[src/rtl/alu_pkg.sv]
`default_nettype none
// ============================================================================
// Package     : alu_pkg
// Description : Shared ALU opcodes, result-flag bit positions and the command
//               issuer FSM state type.
// Revision    : 1.0 - initial release
// ============================================================================
package alu_pkg;

    // ALU opcodes understood by the team ALU
    localparam logic [3:0] c_OP_AND  = 4'b0000;
    localparam logic [3:0] c_OP_OR   = 4'b0001;
    localparam logic [3:0] c_OP_NOT  = 4'b0010;
    localparam logic [3:0] c_OP_NOR  = 4'b0011;
    localparam logic [3:0] c_OP_XOR  = 4'b0100;
    localparam logic [3:0] c_OP_NAND = 4'b0101;
    localparam logic [3:0] c_OP_ADD  = 4'b0110;
    localparam logic [3:0] c_OP_SUB  = 4'b0111;

    // Bit positions inside the 4-bit flag word {cout, neg, zero, ovf}
    localparam int c_FLAG_COUT = 3;
    localparam int c_FLAG_NEG  = 2;
    localparam int c_FLAG_ZERO = 1;
    localparam int c_FLAG_OVF  = 0;

    // Command issuer FSM states
    typedef enum logic [1:0] {
        ST_IDLE  = 2'd0,
        ST_DRIVE = 2'd1,
        ST_RESP  = 2'd2
    } alu_state_t;

    // Assemble the flag word from the individual ALU flag outputs
    function automatic logic [3:0] pack_flags(input logic cout, input logic neg,
                                              input logic zero, input logic ovf);
        logic [3:0] f;
        f              = 4'b0000;
        f[c_FLAG_COUT] = cout;
        f[c_FLAG_NEG]  = neg;
        f[c_FLAG_ZERO] = zero;
        f[c_FLAG_OVF]  = ovf;
        return f;
    endfunction

endpackage
`default_nettype wire

[src/rtl/alu_cmd_issuer_if.sv]
`default_nettype none
// ============================================================================
// Interface   : alu_cmd_issuer_if
// Description : Command, ALU-drive and response signals of the command issuer.
//               master = the issuer, slave = the command source / ALU / sink.
// Revision    : 1.0 - initial release
// ============================================================================
interface alu_cmd_issuer_if #(
    parameter int WIDTH = 32
);
    // Command channel
    logic             cmd_valid;
    logic             cmd_ready;
    logic [3:0]       cmd_sel;
    logic [WIDTH-1:0] cmd_a;
    logic [WIDTH-1:0] cmd_b;
    logic             cmd_cin;
    logic             cmd_use_acc;

    // External ALU port
    logic [WIDTH-1:0] alu_a;
    logic [WIDTH-1:0] alu_b;
    logic [3:0]       alu_sel;
    logic             alu_cin;
    logic [WIDTH-1:0] alu_y;
    logic             alu_cout;
    logic             alu_neg;
    logic             alu_zero;
    logic             alu_ovf;

    // Response channel and status
    logic             rsp_valid;
    logic             rsp_ready;
    logic [WIDTH-1:0] rsp_y;
    logic [3:0]       rsp_flags;
    logic [WIDTH-1:0] acc;
    logic             busy;

    modport master (
        input  cmd_valid, cmd_sel, cmd_a, cmd_b, cmd_cin, cmd_use_acc,
        output cmd_ready,
        output alu_a, alu_b, alu_sel, alu_cin,
        input  alu_y, alu_cout, alu_neg, alu_zero, alu_ovf,
        output rsp_valid, rsp_y, rsp_flags, acc, busy,
        input  rsp_ready
    );

    modport slave (
        output cmd_valid, cmd_sel, cmd_a, cmd_b, cmd_cin, cmd_use_acc,
        input  cmd_ready,
        input  alu_a, alu_b, alu_sel, alu_cin,
        output alu_y, alu_cout, alu_neg, alu_zero, alu_ovf,
        input  rsp_valid, rsp_y, rsp_flags, acc, busy,
        output rsp_ready
    );
endinterface
`default_nettype wire

[src/rtl/alu_settle_cnt.sv]
`default_nettype none
// ============================================================================
// Module      : alu_settle_cnt
// Description : 4-bit load/decrement counter with zero flag; times how long
//               operands sit on the ALU port before the result is sampled.
// Revision    : 1.0 - initial release
// ============================================================================
module alu_settle_cnt (
    input  wire logic       clk,
    input  wire logic       rst_n,
    input  wire logic       i_load,
    input  wire logic [3:0] i_load_val,
    input  wire logic       i_dec,
    output logic            o_zero
);

    logic [3:0] r_cnt;

    // Load has priority; decrement stops at zero so the counter never wraps
    always_ff @(posedge clk) begin
        if (!rst_n) begin
            r_cnt <= 4'd0;
        end else if (i_load) begin
            r_cnt <= i_load_val;
        end else if (i_dec && (r_cnt != 4'd0)) begin
            r_cnt <= r_cnt - 4'd1;
        end
    end

    assign o_zero = (r_cnt == 4'd0);

endmodule
`default_nettype wire

[src/rtl/alu_cmd_issuer.sv]
`default_nettype none
// ============================================================================
// Module      : alu_cmd_issuer
// Description : Accepts one ALU command at a time, holds the operands on an
//               external ALU for SETTLE_CYCLES cycles, captures the result
//               and flags, and presents them on a valid/ready response port.
// Revision    : 1.0 - initial release
// ============================================================================
module alu_cmd_issuer
    import alu_pkg::*;
#(
    parameter int WIDTH         = 32,
    parameter int SETTLE_CYCLES = 1
) (
    input  wire logic          clk,
    input  wire logic          rst_n,
    alu_cmd_issuer_if.master   bus
);

    localparam logic [3:0] c_SETTLE_LOAD = 4'(SETTLE_CYCLES - 1);

    generate
        if ((SETTLE_CYCLES < 1) || (SETTLE_CYCLES > 15)) begin : g_bad_settle
            $error("alu_cmd_issuer: SETTLE_CYCLES must be within 1..15");
        end
    endgenerate

    alu_state_t       r_state;
    logic             r_cmd_ready;
    logic             r_busy;
    logic             r_rsp_valid;
    logic [WIDTH-1:0] r_alu_a;
    logic [WIDTH-1:0] r_alu_b;
    logic [3:0]       r_alu_sel;
    logic             r_alu_cin;
    logic [WIDTH-1:0] r_rsp_y;
    logic [3:0]       r_rsp_flags;
    logic [WIDTH-1:0] r_acc;

    logic             w_accept;
    logic             w_cnt_dec;
    logic             w_cnt_zero;

    // Ready is only ever asserted in IDLE, so valid alone completes the handshake there
    assign w_accept  = (r_state == ST_IDLE) && bus.cmd_valid;
    assign w_cnt_dec = (r_state == ST_DRIVE) && !w_cnt_zero;

    alu_settle_cnt u_settle_cnt (
        .clk        (clk),
        .rst_n      (rst_n),
        .i_load     (w_accept),
        .i_load_val (c_SETTLE_LOAD),
        .i_dec      (w_cnt_dec),
        .o_zero     (w_cnt_zero)
    );

    // Issue FSM: latch command onto the ALU, wait for settle, capture, hand off response
    always_ff @(posedge clk) begin
        if (!rst_n) begin
            r_state     <= ST_IDLE;
            r_cmd_ready <= 1'b1;
            r_busy      <= 1'b0;
            r_rsp_valid <= 1'b0;
            r_alu_a     <= '0;
            r_alu_b     <= '0;
            r_alu_sel   <= 4'd0;
            r_alu_cin   <= 1'b0;
            r_rsp_y     <= '0;
            r_rsp_flags <= 4'd0;
            r_acc       <= '0;
        end else begin
            case (r_state)
                ST_IDLE: begin
                    if (w_accept) begin
                        // Opcode is forwarded as-is, including codes the ALU does not define
                        r_alu_a     <= bus.cmd_use_acc ? r_acc : bus.cmd_a;
                        r_alu_b     <= bus.cmd_b;
                        r_alu_sel   <= bus.cmd_sel;
                        r_alu_cin   <= bus.cmd_cin;
                        r_state     <= ST_DRIVE;
                        r_cmd_ready <= 1'b0;
                        r_busy      <= 1'b1;
                    end
                end
                ST_DRIVE: begin
                    if (w_cnt_zero) begin
                        r_rsp_y     <= bus.alu_y;
                        r_rsp_flags <= pack_flags(bus.alu_cout, bus.alu_neg,
                                                  bus.alu_zero, bus.alu_ovf);
                        r_acc       <= bus.alu_y;
                        r_rsp_valid <= 1'b1;
                        r_state     <= ST_RESP;
                    end
                end
                ST_RESP: begin
                    if (bus.rsp_ready) begin
                        r_rsp_valid <= 1'b0;
                        r_busy      <= 1'b0;
                        r_cmd_ready <= 1'b1;
                        r_state     <= ST_IDLE;
                    end
                end
                default: begin
                    r_rsp_valid <= 1'b0;
                    r_busy      <= 1'b0;
                    r_cmd_ready <= 1'b1;
                    r_state     <= ST_IDLE;
                end
            endcase
        end
    end

    assign bus.cmd_ready = r_cmd_ready;
    assign bus.busy      = r_busy;
    assign bus.rsp_valid = r_rsp_valid;
    assign bus.rsp_y     = r_rsp_y;
    assign bus.rsp_flags = r_rsp_flags;
    assign bus.acc       = r_acc;
    assign bus.alu_a     = r_alu_a;
    assign bus.alu_b     = r_alu_b;
    assign bus.alu_sel   = r_alu_sel;
    assign bus.alu_cin   = r_alu_cin;

endmodule
`default_nettype wire

[src/flat_wrapper.sv]
// flat-port wrapper written by rule: the top's interface ports become plain ports
module alu_cmd_issuer_flat import alu_pkg::*;
#(
    parameter int WIDTH         = 32,
    parameter int SETTLE_CYCLES = 1
)
  (clk, rst_n, bus_cmd_valid, bus_cmd_sel, bus_cmd_a, bus_cmd_b, bus_cmd_cin, bus_cmd_use_acc, bus_cmd_ready, bus_alu_a, bus_alu_b, bus_alu_sel, bus_alu_cin, bus_alu_y, bus_alu_cout, bus_alu_neg, bus_alu_zero, bus_alu_ovf, bus_rsp_valid, bus_rsp_y, bus_rsp_flags, bus_acc, bus_busy, bus_rsp_ready);
  alu_cmd_issuer_if #(.WIDTH(WIDTH)) bus_i ();
  input  wire logic clk;
  input  wire logic rst_n;
  input wire logic [$bits(bus_i.cmd_valid)-1:0] bus_cmd_valid;
  input wire logic [$bits(bus_i.cmd_sel)-1:0] bus_cmd_sel;
  input wire logic [$bits(bus_i.cmd_a)-1:0] bus_cmd_a;
  input wire logic [$bits(bus_i.cmd_b)-1:0] bus_cmd_b;
  input wire logic [$bits(bus_i.cmd_cin)-1:0] bus_cmd_cin;
  input wire logic [$bits(bus_i.cmd_use_acc)-1:0] bus_cmd_use_acc;
  output wire logic [$bits(bus_i.cmd_ready)-1:0] bus_cmd_ready;
  output wire logic [$bits(bus_i.alu_a)-1:0] bus_alu_a;
  output wire logic [$bits(bus_i.alu_b)-1:0] bus_alu_b;
  output wire logic [$bits(bus_i.alu_sel)-1:0] bus_alu_sel;
  output wire logic [$bits(bus_i.alu_cin)-1:0] bus_alu_cin;
  input wire logic [$bits(bus_i.alu_y)-1:0] bus_alu_y;
  input wire logic [$bits(bus_i.alu_cout)-1:0] bus_alu_cout;
  input wire logic [$bits(bus_i.alu_neg)-1:0] bus_alu_neg;
  input wire logic [$bits(bus_i.alu_zero)-1:0] bus_alu_zero;
  input wire logic [$bits(bus_i.alu_ovf)-1:0] bus_alu_ovf;
  output wire logic [$bits(bus_i.rsp_valid)-1:0] bus_rsp_valid;
  output wire logic [$bits(bus_i.rsp_y)-1:0] bus_rsp_y;
  output wire logic [$bits(bus_i.rsp_flags)-1:0] bus_rsp_flags;
  output wire logic [$bits(bus_i.acc)-1:0] bus_acc;
  output wire logic [$bits(bus_i.busy)-1:0] bus_busy;
  input wire logic [$bits(bus_i.rsp_ready)-1:0] bus_rsp_ready;
  assign bus_i.cmd_valid = bus_cmd_valid;
  assign bus_i.cmd_sel = bus_cmd_sel;
  assign bus_i.cmd_a = bus_cmd_a;
  assign bus_i.cmd_b = bus_cmd_b;
  assign bus_i.cmd_cin = bus_cmd_cin;
  assign bus_i.cmd_use_acc = bus_cmd_use_acc;
  assign bus_cmd_ready = bus_i.cmd_ready;
  assign bus_alu_a = bus_i.alu_a;
  assign bus_alu_b = bus_i.alu_b;
  assign bus_alu_sel = bus_i.alu_sel;
  assign bus_alu_cin = bus_i.alu_cin;
  assign bus_i.alu_y = bus_alu_y;
  assign bus_i.alu_cout = bus_alu_cout;
  assign bus_i.alu_neg = bus_alu_neg;
  assign bus_i.alu_zero = bus_alu_zero;
  assign bus_i.alu_ovf = bus_alu_ovf;
  assign bus_rsp_valid = bus_i.rsp_valid;
  assign bus_rsp_y = bus_i.rsp_y;
  assign bus_rsp_flags = bus_i.rsp_flags;
  assign bus_acc = bus_i.acc;
  assign bus_busy = bus_i.busy;
  assign bus_i.rsp_ready = bus_rsp_ready;
  alu_cmd_issuer #(.WIDTH(WIDTH), .SETTLE_CYCLES(SETTLE_CYCLES)) u_core (.clk(clk), .rst_n(rst_n), .bus(bus_i));
endmodule
[config.mk]
export PLATFORM = asap7
export DESIGN_NAME = alu_cmd_issuer_flat
export DESIGN_NICKNAME = d
export VERILOG_FILES = /design/src/rtl/alu_pkg.sv /design/src/rtl/alu_cmd_issuer_if.sv /design/src/rtl/alu_settle_cnt.sv /design/src/rtl/alu_cmd_issuer.sv /design/src/flat_wrapper.sv
export SDC_FILE = /design/constraint.sdc
export NUM_CORES = 1
export LEC_CHECK = 0
export BUFFER_PORTS_ARGS = -buffer_cell BUFx2_ASAP7_75t_R
export CELL_PAD_IN_SITES_DETAIL_PLACEMENT = 1
export CELL_PAD_IN_SITES_GLOBAL_PLACEMENT = 1
export CORE_MARGIN = 1.5
export CORE_UTILIZATION = 39
export CORNER = TC
export DETAILED_ROUTE_END_ITERATION = 10
export HOLD_SLACK_MARGIN = 6.0
export PLACE_DENSITY = 0.83
export SETUP_SLACK_MARGIN = 50.0
export SYNTH_ARGS = -nofsm -noshare
export SYNTH_HDL_FRONTEND = slang
export SYNTH_SLANG_ARGS = --single-unit
[constraint.sdc]
# times in ps, capacitances in fF
create_clock -name clk -period 610 [get_ports clk]
set_input_delay 122 -clock clk [delete_from_list [all_inputs] [get_ports clk]]
set_output_delay 122 -clock clk [all_outputs]
set_load 1 [all_outputs]
==> impl_metrics.csv, run 1 <==
group,metric,value,unit
run_status,status,"completed",
clock_network,ctsResizeCount,0,
worst_setup_path,cp_max_fo,74,
pwr,p_per_area,7040,mW/mm^2
worst_setup_path,crit_path_start_kind,"register",
placement,place_hpwl,1530,um
synth,netlist_instances,608,
layout,diodes,0,
detailed_routing,routed-wl-m4,216,um
global_route,grt_pass1_wl,3050,um
floorplan,core_area,186,sq um
clock_network,clock_path_buffers,2,
job,max_cap_viol_count,0,
floorplan,fp.dieH,16.8,um
clock_network,path_clk_slew,15,ps
timing,max_freq,2900,MHz
placement,port-buffer-count,249,
synth,yosys_warnings,1,
worst_setup_path,cp.buffers_inverters,1,
timing,finalHoldViolCount,0,
detailed_routing,final_antenna_net_count,0,
global_route,track_usage,8.50,%
synth,synthFlopType,"DFFHQNx1",
timing,setup_viol,0,
clock_network,cts_root_buf,"BUFx4",
detailed_routing,drtPass1Iterations,3,
synth,synth.cell_area,74.2,sq um
worst_setup_path,cpLargestDelayFamily,"simple AND/OR/NAND/NOR gates",
detailed_routing,drc,0,
floorplan,io_pins,250,
floorplan,std_cell_rows,50,
timing,setup_ws,265,ps
detailed_routing,wl_m3,906,um
detailed_routing,drt_iter0_drc,99,
timing,rsz0062_at_grt,"false",
synth,synth_commonest_cells,"DFFHQNx1, INVx1, NAND2x1, OA211x2, BUFx2",
detailed_routing,via_per_inst,6.29,
pwr,leakagePower,0.0877,uW
timing,whs,69.3,ps
synth,synth.area.top_cells,"DFFHQNx1, OA211x2, NAND2x1, INVx1, BUFx2",
clock_network,clk_latency,82,ps
layout,syn_to_final_growth,29.4,%
synth,syn_area_per_cell,0.122,sq um
global_route,grt_max_degree,77,
worst_setup_path,cp_slowest_cell,"DFFHQNx1",
floorplan,start_util,39.9,%
layout,nets,916,
worst_setup_path,cp_cell_sequence,"NAND2x1, OR5x1, BUFx3, NAND2x1, OA211x2",
global_route,gr-total-overflow,0,
worst_setup_path,cp-end-kind,"register",
synth,yosysTopAreaCell,"DFFHQNx1",
clock_network,clock_sinks,114,
clock_network,cts_tree,"done",
timing,fin_skew,5.10,ps
clock_network,hold_buffers,0,
timing,tightest_slew,272,ps
placement,gp_congestion,0.564,
clock_network,cts_buffers,17,
worst_setup_path,critPathMaxStageDelay,71,ps
timing,relSlewSlack,15.0,%
global_route,grt_pass1_vias,5916,
clock_network,cts_setup_buffers,0,
synth,synth_top_area_share,44.8,%
layout,drive_above_1_share,52.4,%
synth,ys_seq_area_share,44.8,%
worst_setup_path,worst_ep_required_time,676,ps
synth,ys_seq_elements,114,
timing,fin_crit_sh,56.5,%
floorplan,dieArea,282,sq um
synth,syn_nets,718,
worst_hold_path,hold_class,"register to register",
detailed_routing,wire_per_inst,2.18,um
synth,async_flop_share,0,%
clock_network,htreeDepth,4,
worst_setup_path,crit_path_frequent_cell,"NAND2x1",
pwr,max-vdd-ir-drop,0.00225,V
floorplan,fp.dieW,16.8,um
synth,synth_cell_type_count,20,
worst_setup_path,path_class,"register to register",
detailed_routing,m2Wirelength,691,um
placement,dpl_worst_slack,208,ps
timing,slew_viol_final,0,
timing,fin_crit,345,ps
timing,setup_tns,0,ps
detailed_routing,drt_wl_total,2000,um
detailed_routing,via_count,5782,
worst_setup_path,critPathArrivalTime,411,ps
## stage by stage
step	cell area (sq um)	power, uW	utilization (%)	std cells
final	96.0	675	51.6	919
after global routing	96.0	694	51.6	919
after CTS	96.0	679	51.6	919
after floorplan	74.2	343	-	608
after detailed placement	89.7	382	48.3	887
after global placement	89.7	379	48.3	887
## cell families after synthesis
logic type      Yosys count  share of synthesized area, %
flops                   114                          44.8
simple gates            155                          18.4
compound gates          149                          22.0
buf+inv                 190                          14.8
## registers in the layout, indices dropped and copies added, names as in the netlist
register / cells
u_core.bus.alu_sel: 4
u_core.bus.rsp_flags: 4
u_core.r_state: 2
u_core.bus.rsp_valid: 1
u_core.bus.alu_cin: 1
u_core.bus.rsp_y: 32
u_core.u_settle_cnt.r_cnt: 4
u_core.bus.busy: 1
u_core.bus.alu_b: 32
u_core.bus.cmd_ready: 1
u_core.bus.alu_a: 32
## worst reg2reg max path, stage delays in order, from the launching register on
cell and delay [ps]:
DFFHQNx1 71, NAND2x1 17, OR5x1 50, BUFx3 65, NAND2x1 92, OA211x2 33
## power by group
part	leakage [uW]	internal, uW	total [uW]	switching, uW
registers	0.0257	247	260	13.0
logic	0.0528	63.5	115	51.9
clock network	0.00921	206	300	94.1
## metal layers
metal  part of all wire, %  global-route usage (%)
M2                      34                    15.8
M3                      45                    16.4
M4                      11                    4.69
M5                     9.4                    5.04
M6                       0                       0
M7                       0                       0
## final timing paths
| kind | slack (ps) | start | cells past startpoint | endpoint |
|---|---|---|---|---|
| setup / recovery | 265 | u_core.u_settle_cnt.r_cnt[0] | 5 | u_core.bus.rsp_y[29] |
| hold reg to reg | 69 | u_core.bus.rsp_valid | 2 | u_core.bus.rsp_valid |
| hold / removal | 69 | u_core.bus.rsp_valid | 2 | u_core.bus.rsp_valid |
| setup reg to reg | 265 | u_core.u_settle_cnt.r_cnt[0] | 5 | u_core.bus.rsp_y[29] |
## cells in the final DEF, fill, tap and decap left out, types with 3 or more instances in the layout
cell type	count
AOI21x1	3
BUFx3	4
OR3x1	5
AND2x2	32
BUFx2	249
AO21x1	35
INVx1	114
NAND2x1	108
BUFx4f	7
OA211x2	107
BUFx24	3
AND4x1	4
DFFHQNx1	114
BUFx10	19
## layout make-up
| cell class | count | area [sq um] |
|---|---|---|
| Fill cell | 1362 | 89.9 |
| Sequential cell | 114 | 33.2 |
| Multi-Input combinational cell | 304 | 30.0 |
| Timing Repair Buffer | 253 | 18.5 |
| Clock buffer | 30 | 6.11 |
| Inverter | 116 | 5.10 |
| Tap cell | 100 | 2.92 |
| Clock inverter | 2 | 0.146 |
No activity file was read; power rests on OpenSTA's default activity.
==> run 2, diff against run 1 <==
--- a/config.mk
+++ b/config.mk
@@ -9,11 +9,11 @@
 export CELL_PAD_IN_SITES_DETAIL_PLACEMENT = 1
 export CELL_PAD_IN_SITES_GLOBAL_PLACEMENT = 1
 export CORE_MARGIN = 1.5
-export CORE_UTILIZATION = 39
+export CORE_UTILIZATION = 33
 export CORNER = TC
 export DETAILED_ROUTE_END_ITERATION = 10
 export HOLD_SLACK_MARGIN = 6.0
-export PLACE_DENSITY = 0.83
+export PLACE_DENSITY = 0.75
 export SETUP_SLACK_MARGIN = 50.0
 export SYNTH_ARGS = -nofsm -noshare
 export SYNTH_HDL_FRONTEND = slang
==> constraint.sdc (replaced) <==
# times in ps, capacitances in fF
create_clock -name clk -period 310 [get_ports clk]
set_input_delay 62 -clock clk [delete_from_list [all_inputs] [get_ports clk]]
set_output_delay 62 -clock clk [all_outputs]
set_load 1 [all_outputs]
==> run 2 against run 1 <==
Net effect:
- sequential cell count stayed put
- core utilization is 7.2 points lower
- via count is 0.95% higher
- largest cell class unchanged
- maximum frequency is 19% higher
- largest power group unchanged
- design area is 2.8% higher
- sequential share of layout area is 0.95 points lower
- count of clock-buffer cells in the layout is 4 lower
- critical path type unchanged
- global-route usage is 1.1 points lower
- critical endpoint is now u_core.bus.alu_a[22]
- sequential power is 97% higher
- wire length is 1.3% higher
- final cell count is 2.9% higher
- first-iteration DRC count is 43% lower
==> impl_metrics.csv, run 2 (synthesis results as in run 1) <==
group,metric,value,unit
floorplan,start_util,33.4,%
clock_network,cts_buffers,17,
worst_setup_path,critPathArrivalTime,357,ps
detailed_routing,via_per_inst,6.17,
worst_setup_path,cp-end-kind,"register",
worst_setup_path,worst_ep_required_time,377,ps
detailed_routing,m2Wirelength,756,um
timing,whs,11.4,ps
detailed_routing,routed-wl-m4,268,um
timing,fin_crit_sh,93.4,%
worst_hold_path,hold_class,"input port to register",
pwr,leakagePower,0.0914,uW
layout,nets,933,
global_route,grt_pass1_vias,5698,
layout,fillCellCount,1490,
worst_setup_path,worst_r2r_path_depth,5,
layout,fin_util,44.4,%
global_route,grt_pass1_wl,3050,um
timing,relSlewSlack,51.8,%
clock_network,cts_tree,"done",
timing,fin_skew,5.11,ps
global_route,gr-total-overflow,0,
timing,slew_viol_final,0,
layout,diodes,0,
run_status,status,"completed",
layout,syn_to_final_growth,33.0,%
timing,tightest_slew,154,ps
global_route,grt_max_degree,90,
timing,fin_crit,289,ps
worst_setup_path,critPathMaxStageDelay,63,ps
worst_setup_path,cp_cell_sequence,"INVx2, OR3x1, BUFx24, NAND2x1, OA211x2",
floorplan,core_area,222,sq um
global_route,track_usage,7.43,%
timing,rsz0062_at_grt,"true",
clock_network,cts_root_buf,"BUFx4",
detailed_routing,wl_m3,821,um
timing,max_freq,3450,MHz
timing,setup_viol,0,
clock_network,clock_sinks,114,
placement,port-buffer-count,249,
clock_network,path_clk_slew,15,ps
detailed_routing,drc,0,
placement,gp_congestion,0.543,
timing,finalHoldViolCount,0,
worst_hold_path,min_path_cells,2,
worst_setup_path,cp_slowest_cell,"DFFHQNx1",
timing,setup_tns,0,ps
floorplan,std_cell_rows,55,
floorplan,io_pins,250,
floorplan,fp.dieW,18.0,um
worst_setup_path,cp_max_fo,89,
detailed_routing,via_count,5837,
worst_setup_path,crit_path_start_kind,"register",
pwr,p_per_area,13700,mW/mm^2
detailed_routing,drt_wl_total,2030,um
floorplan,dieArea,324,sq um
floorplan,fp.dieH,18.0,um
pwr,max-vdd-ir-drop,0.00385,V
layout,final_cell_mix,"BUFx2, INVx1, DFFHQNx1, OA211x2, NAND2x1",
layout,drive_above_1_share,53.6,%
clock_network,clock_path_buffers,2,
worst_setup_path,path_class,"register to register",
job,max_cap_viol_count,0,
detailed_routing,drt_iter0_drc,56,
layout,layout_commonest_cell,"BUFx2",
detailed_routing,drtPass1Iterations,4,
clock_network,htreeDepth,4,
detailed_routing,wire_per_inst,2.15,um
detailed_routing,final_antenna_net_count,0,
placement,place_hpwl,1530,um
clock_network,clk_latency,82,ps
[run 2: metrics by stage]
step,cell area (sq um),total power (uW),std cells,setup slack [ps]
floorplan,74.2,676,608,67.9
global placement,91.1,750,903,51.2
detailed placement,91.1,752,903,45.9
CTS,97.6,1360,935,50.1
global route,98.7,1390,946,44.4
finish,98.7,1350,946,20.5
[run 2: worst max-delay path, delay by kind of cell, from the launching register on]
family          cells  cell delay [ps]
compound gates      1               31
buf+inv             2               59
flops               1               63
simple gates        2               75
[run 2: what timing repair did]
| item | in CTS | in global routing |
|---|---|---|
| hold buffers | 0 | 8 |
| gates resized for setup | 2 | 7 |
| setup buffers | 0 | 3 |
| endpoints found under the hold margin | 0 | 8 |
| endpoints found under the setup margin | 5 | 97 |
[run 2: where the power goes]
group	switching [uW]	internal, uW
Sequential	25.1	486
Clock	201	412
Combinational	103	128
[run 2: worst paths after layout]
check | startpoint | end | slack [ps]
setup / recovery | u_core.r_state[1] | u_core.bus.alu_a[22] | 21
hold / removal | bus_alu_y[4] | u_core.bus.rsp_y[4] | 11
setup reg to reg | u_core.r_state[1] | u_core.bus.alu_a[22] | 21
hold reg to reg | u_core.bus.rsp_valid | u_core.bus.rsp_valid | 68
[run 2: layout make-up]
type                    instances  area (sq um)  share of cell area [%]
clock buffers                  26          5.92                    6.00
clock inverters                 6         0.525                   0.532
inverters                     116          5.10                    5.17
multi-input cells             304          30.1                    30.5
flip-flops and latches        114          33.2                    33.7
well taps                     110          3.21                    3.25
repair buffers                270          20.6                    20.9
[run 2: routing by layer]
metal  vias to the layer above  share of wire [%]  global-route usage [%]
M7                           -                  0                       0
M6                           0                  0                       0
M5                           2                9.0                    4.36
M4                         158                 13                    5.23
M3                         358                 40                    12.4
M2                        2966                 37                    15.1
M1                        2353                  -                       -
==> run 3, diff against run 2 <==
--- a/config.mk
+++ b/config.mk
@@ -5,15 +5,16 @@
 export SDC_FILE = /design/constraint.sdc
 export NUM_CORES = 1
 export LEC_CHECK = 0
+export ABC_AREA = 1
 export BUFFER_PORTS_ARGS = -buffer_cell BUFx2_ASAP7_75t_R
 export CELL_PAD_IN_SITES_DETAIL_PLACEMENT = 1
 export CELL_PAD_IN_SITES_GLOBAL_PLACEMENT = 1
 export CORE_MARGIN = 1.5
-export CORE_UTILIZATION = 33
+export CORE_UTILIZATION = 42
 export CORNER = TC
 export DETAILED_ROUTE_END_ITERATION = 10
 export HOLD_SLACK_MARGIN = 6.0
-export PLACE_DENSITY = 0.75
+export PLACE_DENSITY = 0.84
 export SETUP_SLACK_MARGIN = 50.0
 export SYNTH_ARGS = -nofsm -noshare
 export SYNTH_HDL_FRONTEND = slang
==> constraint.sdc (replaced) <==
# times in ps, capacitances in fF
create_clock -name clk -period 350 [get_ports clk]
set_input_delay 70 -clock clk [delete_from_list [all_inputs] [get_ports clk]]
set_output_delay 70 -clock clk [all_outputs]
set_load 1 [all_outputs]
==> run 3 against run 2 <==
Net effect:
- first-iteration DRC count grew 55%
- sequential share of layout area shrank 3.6 points
- critical path depth shrank 3
- largest power group unchanged
==> impl_metrics.csv, run 3 <==
group,metric,value,unit
run_status,status,"completed",
detailed_routing,wl_m3,897,um
detailed_routing,drtPass1Iterations,3,
timing,fin_skew,6.37,ps
timing,max_freq,3710,MHz
timing,rsz0062_at_grt,"false",
synth,synth.area.top_cells,"DFFHQNx1, OAI21x1, NOR2x1, AOI211x1, AOI21x1",
worst_setup_path,cpLargestDelayFamily,"flip-flops",
placement,port-buffer-count,249,
synth,synth-adder-area-share,0,%
detailed_routing,drt_iter0_drc,87,
worst_setup_path,worst_ep_required_time,280,ps
global_route,gr-total-overflow,0,
detailed_routing,via_per_inst,6.04,
synth,netlist_instances,650,
detailed_routing,final_antenna_net_count,0,
layout,final_cells,1006,
floorplan,io_pins,250,
layout,drive_above_1_share,44.8,%
clock_network,clk_latency,83,ps
layout,nets,998,
synth,yosys_warnings,1,
worst_setup_path,cp.buffers_inverters,2,
job,max_cap_viol_count,0,
layout,fin_area,111,sq um
timing,setup_viol,0,
layout,diodes,0,
clock_network,clock_sinks,114,
detailed_routing,via_count,6075,
global_route,grt_pass1_wl,3100,um
synth,ys_seq_area_share,37.9,%
synth,synth.cell_area,87.6,sq um
timing,finalHoldViolCount,0,
synth,synth_top_area_share,37.9,%
clock_network,htreeDepth,4,
layout,fillCellCount,1455,
layout,syn_to_final_growth,26.3,%
synth,ys_seq_elements,114,
timing,slew_viol_final,0,
pwr,leakagePower,0.0952,uW
synth,synth_commonest_cells,"DFFHQNx1, INVx1, OAI21x1, NOR2x1",
synth,async_flop_share,0,%
worst_setup_path,path_class,"register to output pin",
clock_network,cts_setup_buffers,0,
clock_network,clock_path_buffers,2,
detailed_routing,routed-wl-m4,278,um
floorplan,start_util,42.5,%
pwr,p_per_area,11300,mW/mm^2
clock_network,cts_buffers,17,
synth,synth_comb_area_leader,"compound AO/OA/AOI/OAI gates",
clock_network,path_clk_slew,16,ps
detailed_routing,wire_per_inst,2.07,um
synth,synth-compound-area-share,26.5,%
layout,layout_commonest_cell,"BUFx2",
timing,setup_tns,0,ps
clock_network,cts_tree,"done",
floorplan,std_cell_rows,53,
detailed_routing,m2Wirelength,758,um
worst_setup_path,crit_path_start_kind,"register",
synth,yosysTopAreaCell,"DFFHQNx1",
detailed_routing,drt_wl_total,2080,um
placement,placed_cell_area,102,sq um
worst_setup_path,cp_slowest_cell,"DFFHQNx1",
floorplan,fp.dieW,17.4,um
worst_setup_path,critPathArrivalTime,200,ps
synth,synthFlopType,"DFFHQNx1",
worst_setup_path,critPathMaxStageDelay,62,ps
global_route,track_usage,8.03,%
placement,gp_congestion,0.552,
pwr,max-vdd-ir-drop,0.00423,V
detailed_routing,drc,0,
synth,synth-simple-area-share,19.9,%
worst_hold_path,hold_class,"input port to register",
synth,syn_area_per_cell,0.135,sq um
timing,relSlewSlack,53.2,%
timing,fin_crit_sh,77.1,%
worst_setup_path,cp_cell_sequence,"INVx1, BUFx2",
synth,synthXorXnorAreaFrac,0,%
global_route,grt_pass1_vias,5962,
synth,syn_nets,760,
worst_setup_path,cp_max_fo,3,
floorplan,dieArea,304,sq um
floorplan,fp.dieH,17.4,um
global_route,grt_max_degree,65,
timing,tightest_slew,150,ps
clock_network,cts_root_buf,"BUFx4",
worst_setup_path,cp-end-kind,"output pin",
synth,synth_cell_type_count,22,
layout,final_cell_mix,"BUFx2, INVx1, DFFHQNx1, OAI21x1, NOR2x1",
timing,fin_crit,270,ps
placement,post-place-cells,942,
placement,place_hpwl,1610,um
floorplan,core_area,206,sq um
==> run 3: cell count changes after synthesis, sizes merged, moves of 3 or more <==
cell    previous run  this run
OA211            107         0
NOR2               2       104
NAND2            108        10
OAI21              0        78
AOI21              3        44
AOI211             0        33
AND2              32        38
AND4               4         0
OR3                5         2
==> run 3: worst reg2reg max path, delay by kind of cell (launching register included) <==
family	cells	stage delay [ps]
simple gates	3	74
flops	1	75
buf+inv	2	72
compound gates	1	26
==> run 3: metrics by stage <==
step	hold slack, ps	utilization [%]	worst slack, ps	power, uW
final	9.50	53.6	80.2	1250
after global routing	6.10	53.6	69.5	1290
after CTS	7.53	52.5	77.8	1260
after detailed placement	53.2	49.4	84.9	721
after global placement	52.7	49.4	85.3	718
after floorplan	51.3	-	129	661
==> run 3: final timing paths <==
kind / slack [ps] / end / depth (start not counted) / start
setup / recovery: 80 / bus_rsp_y[2] / 2 / u_core.bus.rsp_y[2]
hold / removal: 9 / u_core.bus.alu_b[29] / 3 / bus_cmd_b[29]
hold reg to reg: 53 / u_core.bus.alu_b[17] / 1 / u_core.bus.alu_b[17]
setup reg to reg: 87 / u_core.bus.rsp_y[27] / 6 / u_core.r_state[1]
==> run 3: cell type report <==
class / instances / area [sq um] / area share, %
inverter: 117 / 5.16 / 4.67
clock inverter: 6 / 0.539 / 0.488
clock buffer: 25 / 5.85 / 5.28
tap: 106 / 3.09 / 2.79
timing repair buffer: 292 / 22.1 / 20.0
multi-input combinational: 346 / 40.7 / 36.8
sequential: 114 / 33.2 / 30.0
==> run 3: where the power goes <==
group | internal, uW | switching, uW | leakage, uW
Clock | 363 | 176 | 0.00959
Combinational | 124 | 130 | 0.0599
Sequential | 433 | 26.4 | 0.0257
==> run 3: cells by family after synthesis <==
kind of cell	count (synthesis)
AO/OA/AOI/OAI	191
flip-flops	114
AND/OR/NAND/NOR	155
buffers and inverters	190
==> run 3: per-layer routing <==
metal  part of all wire [%]  up-vias  track usage [%]
M1                        -     2473                -
M2                       36     3094             16.3
M3                       43      368             14.0
M4                       13      140             6.13
M5                      6.9        0             3.50
M6                        0        0                0
M7                        0        -                0
==> run 3: timing repair <==
item | in CTS | in global routing
hold endpoints to repair | 0 | 33
endpoints found under the setup margin | 0 | 0
hold buffers | 0 | 33
gates resized for setup | 0 | 0
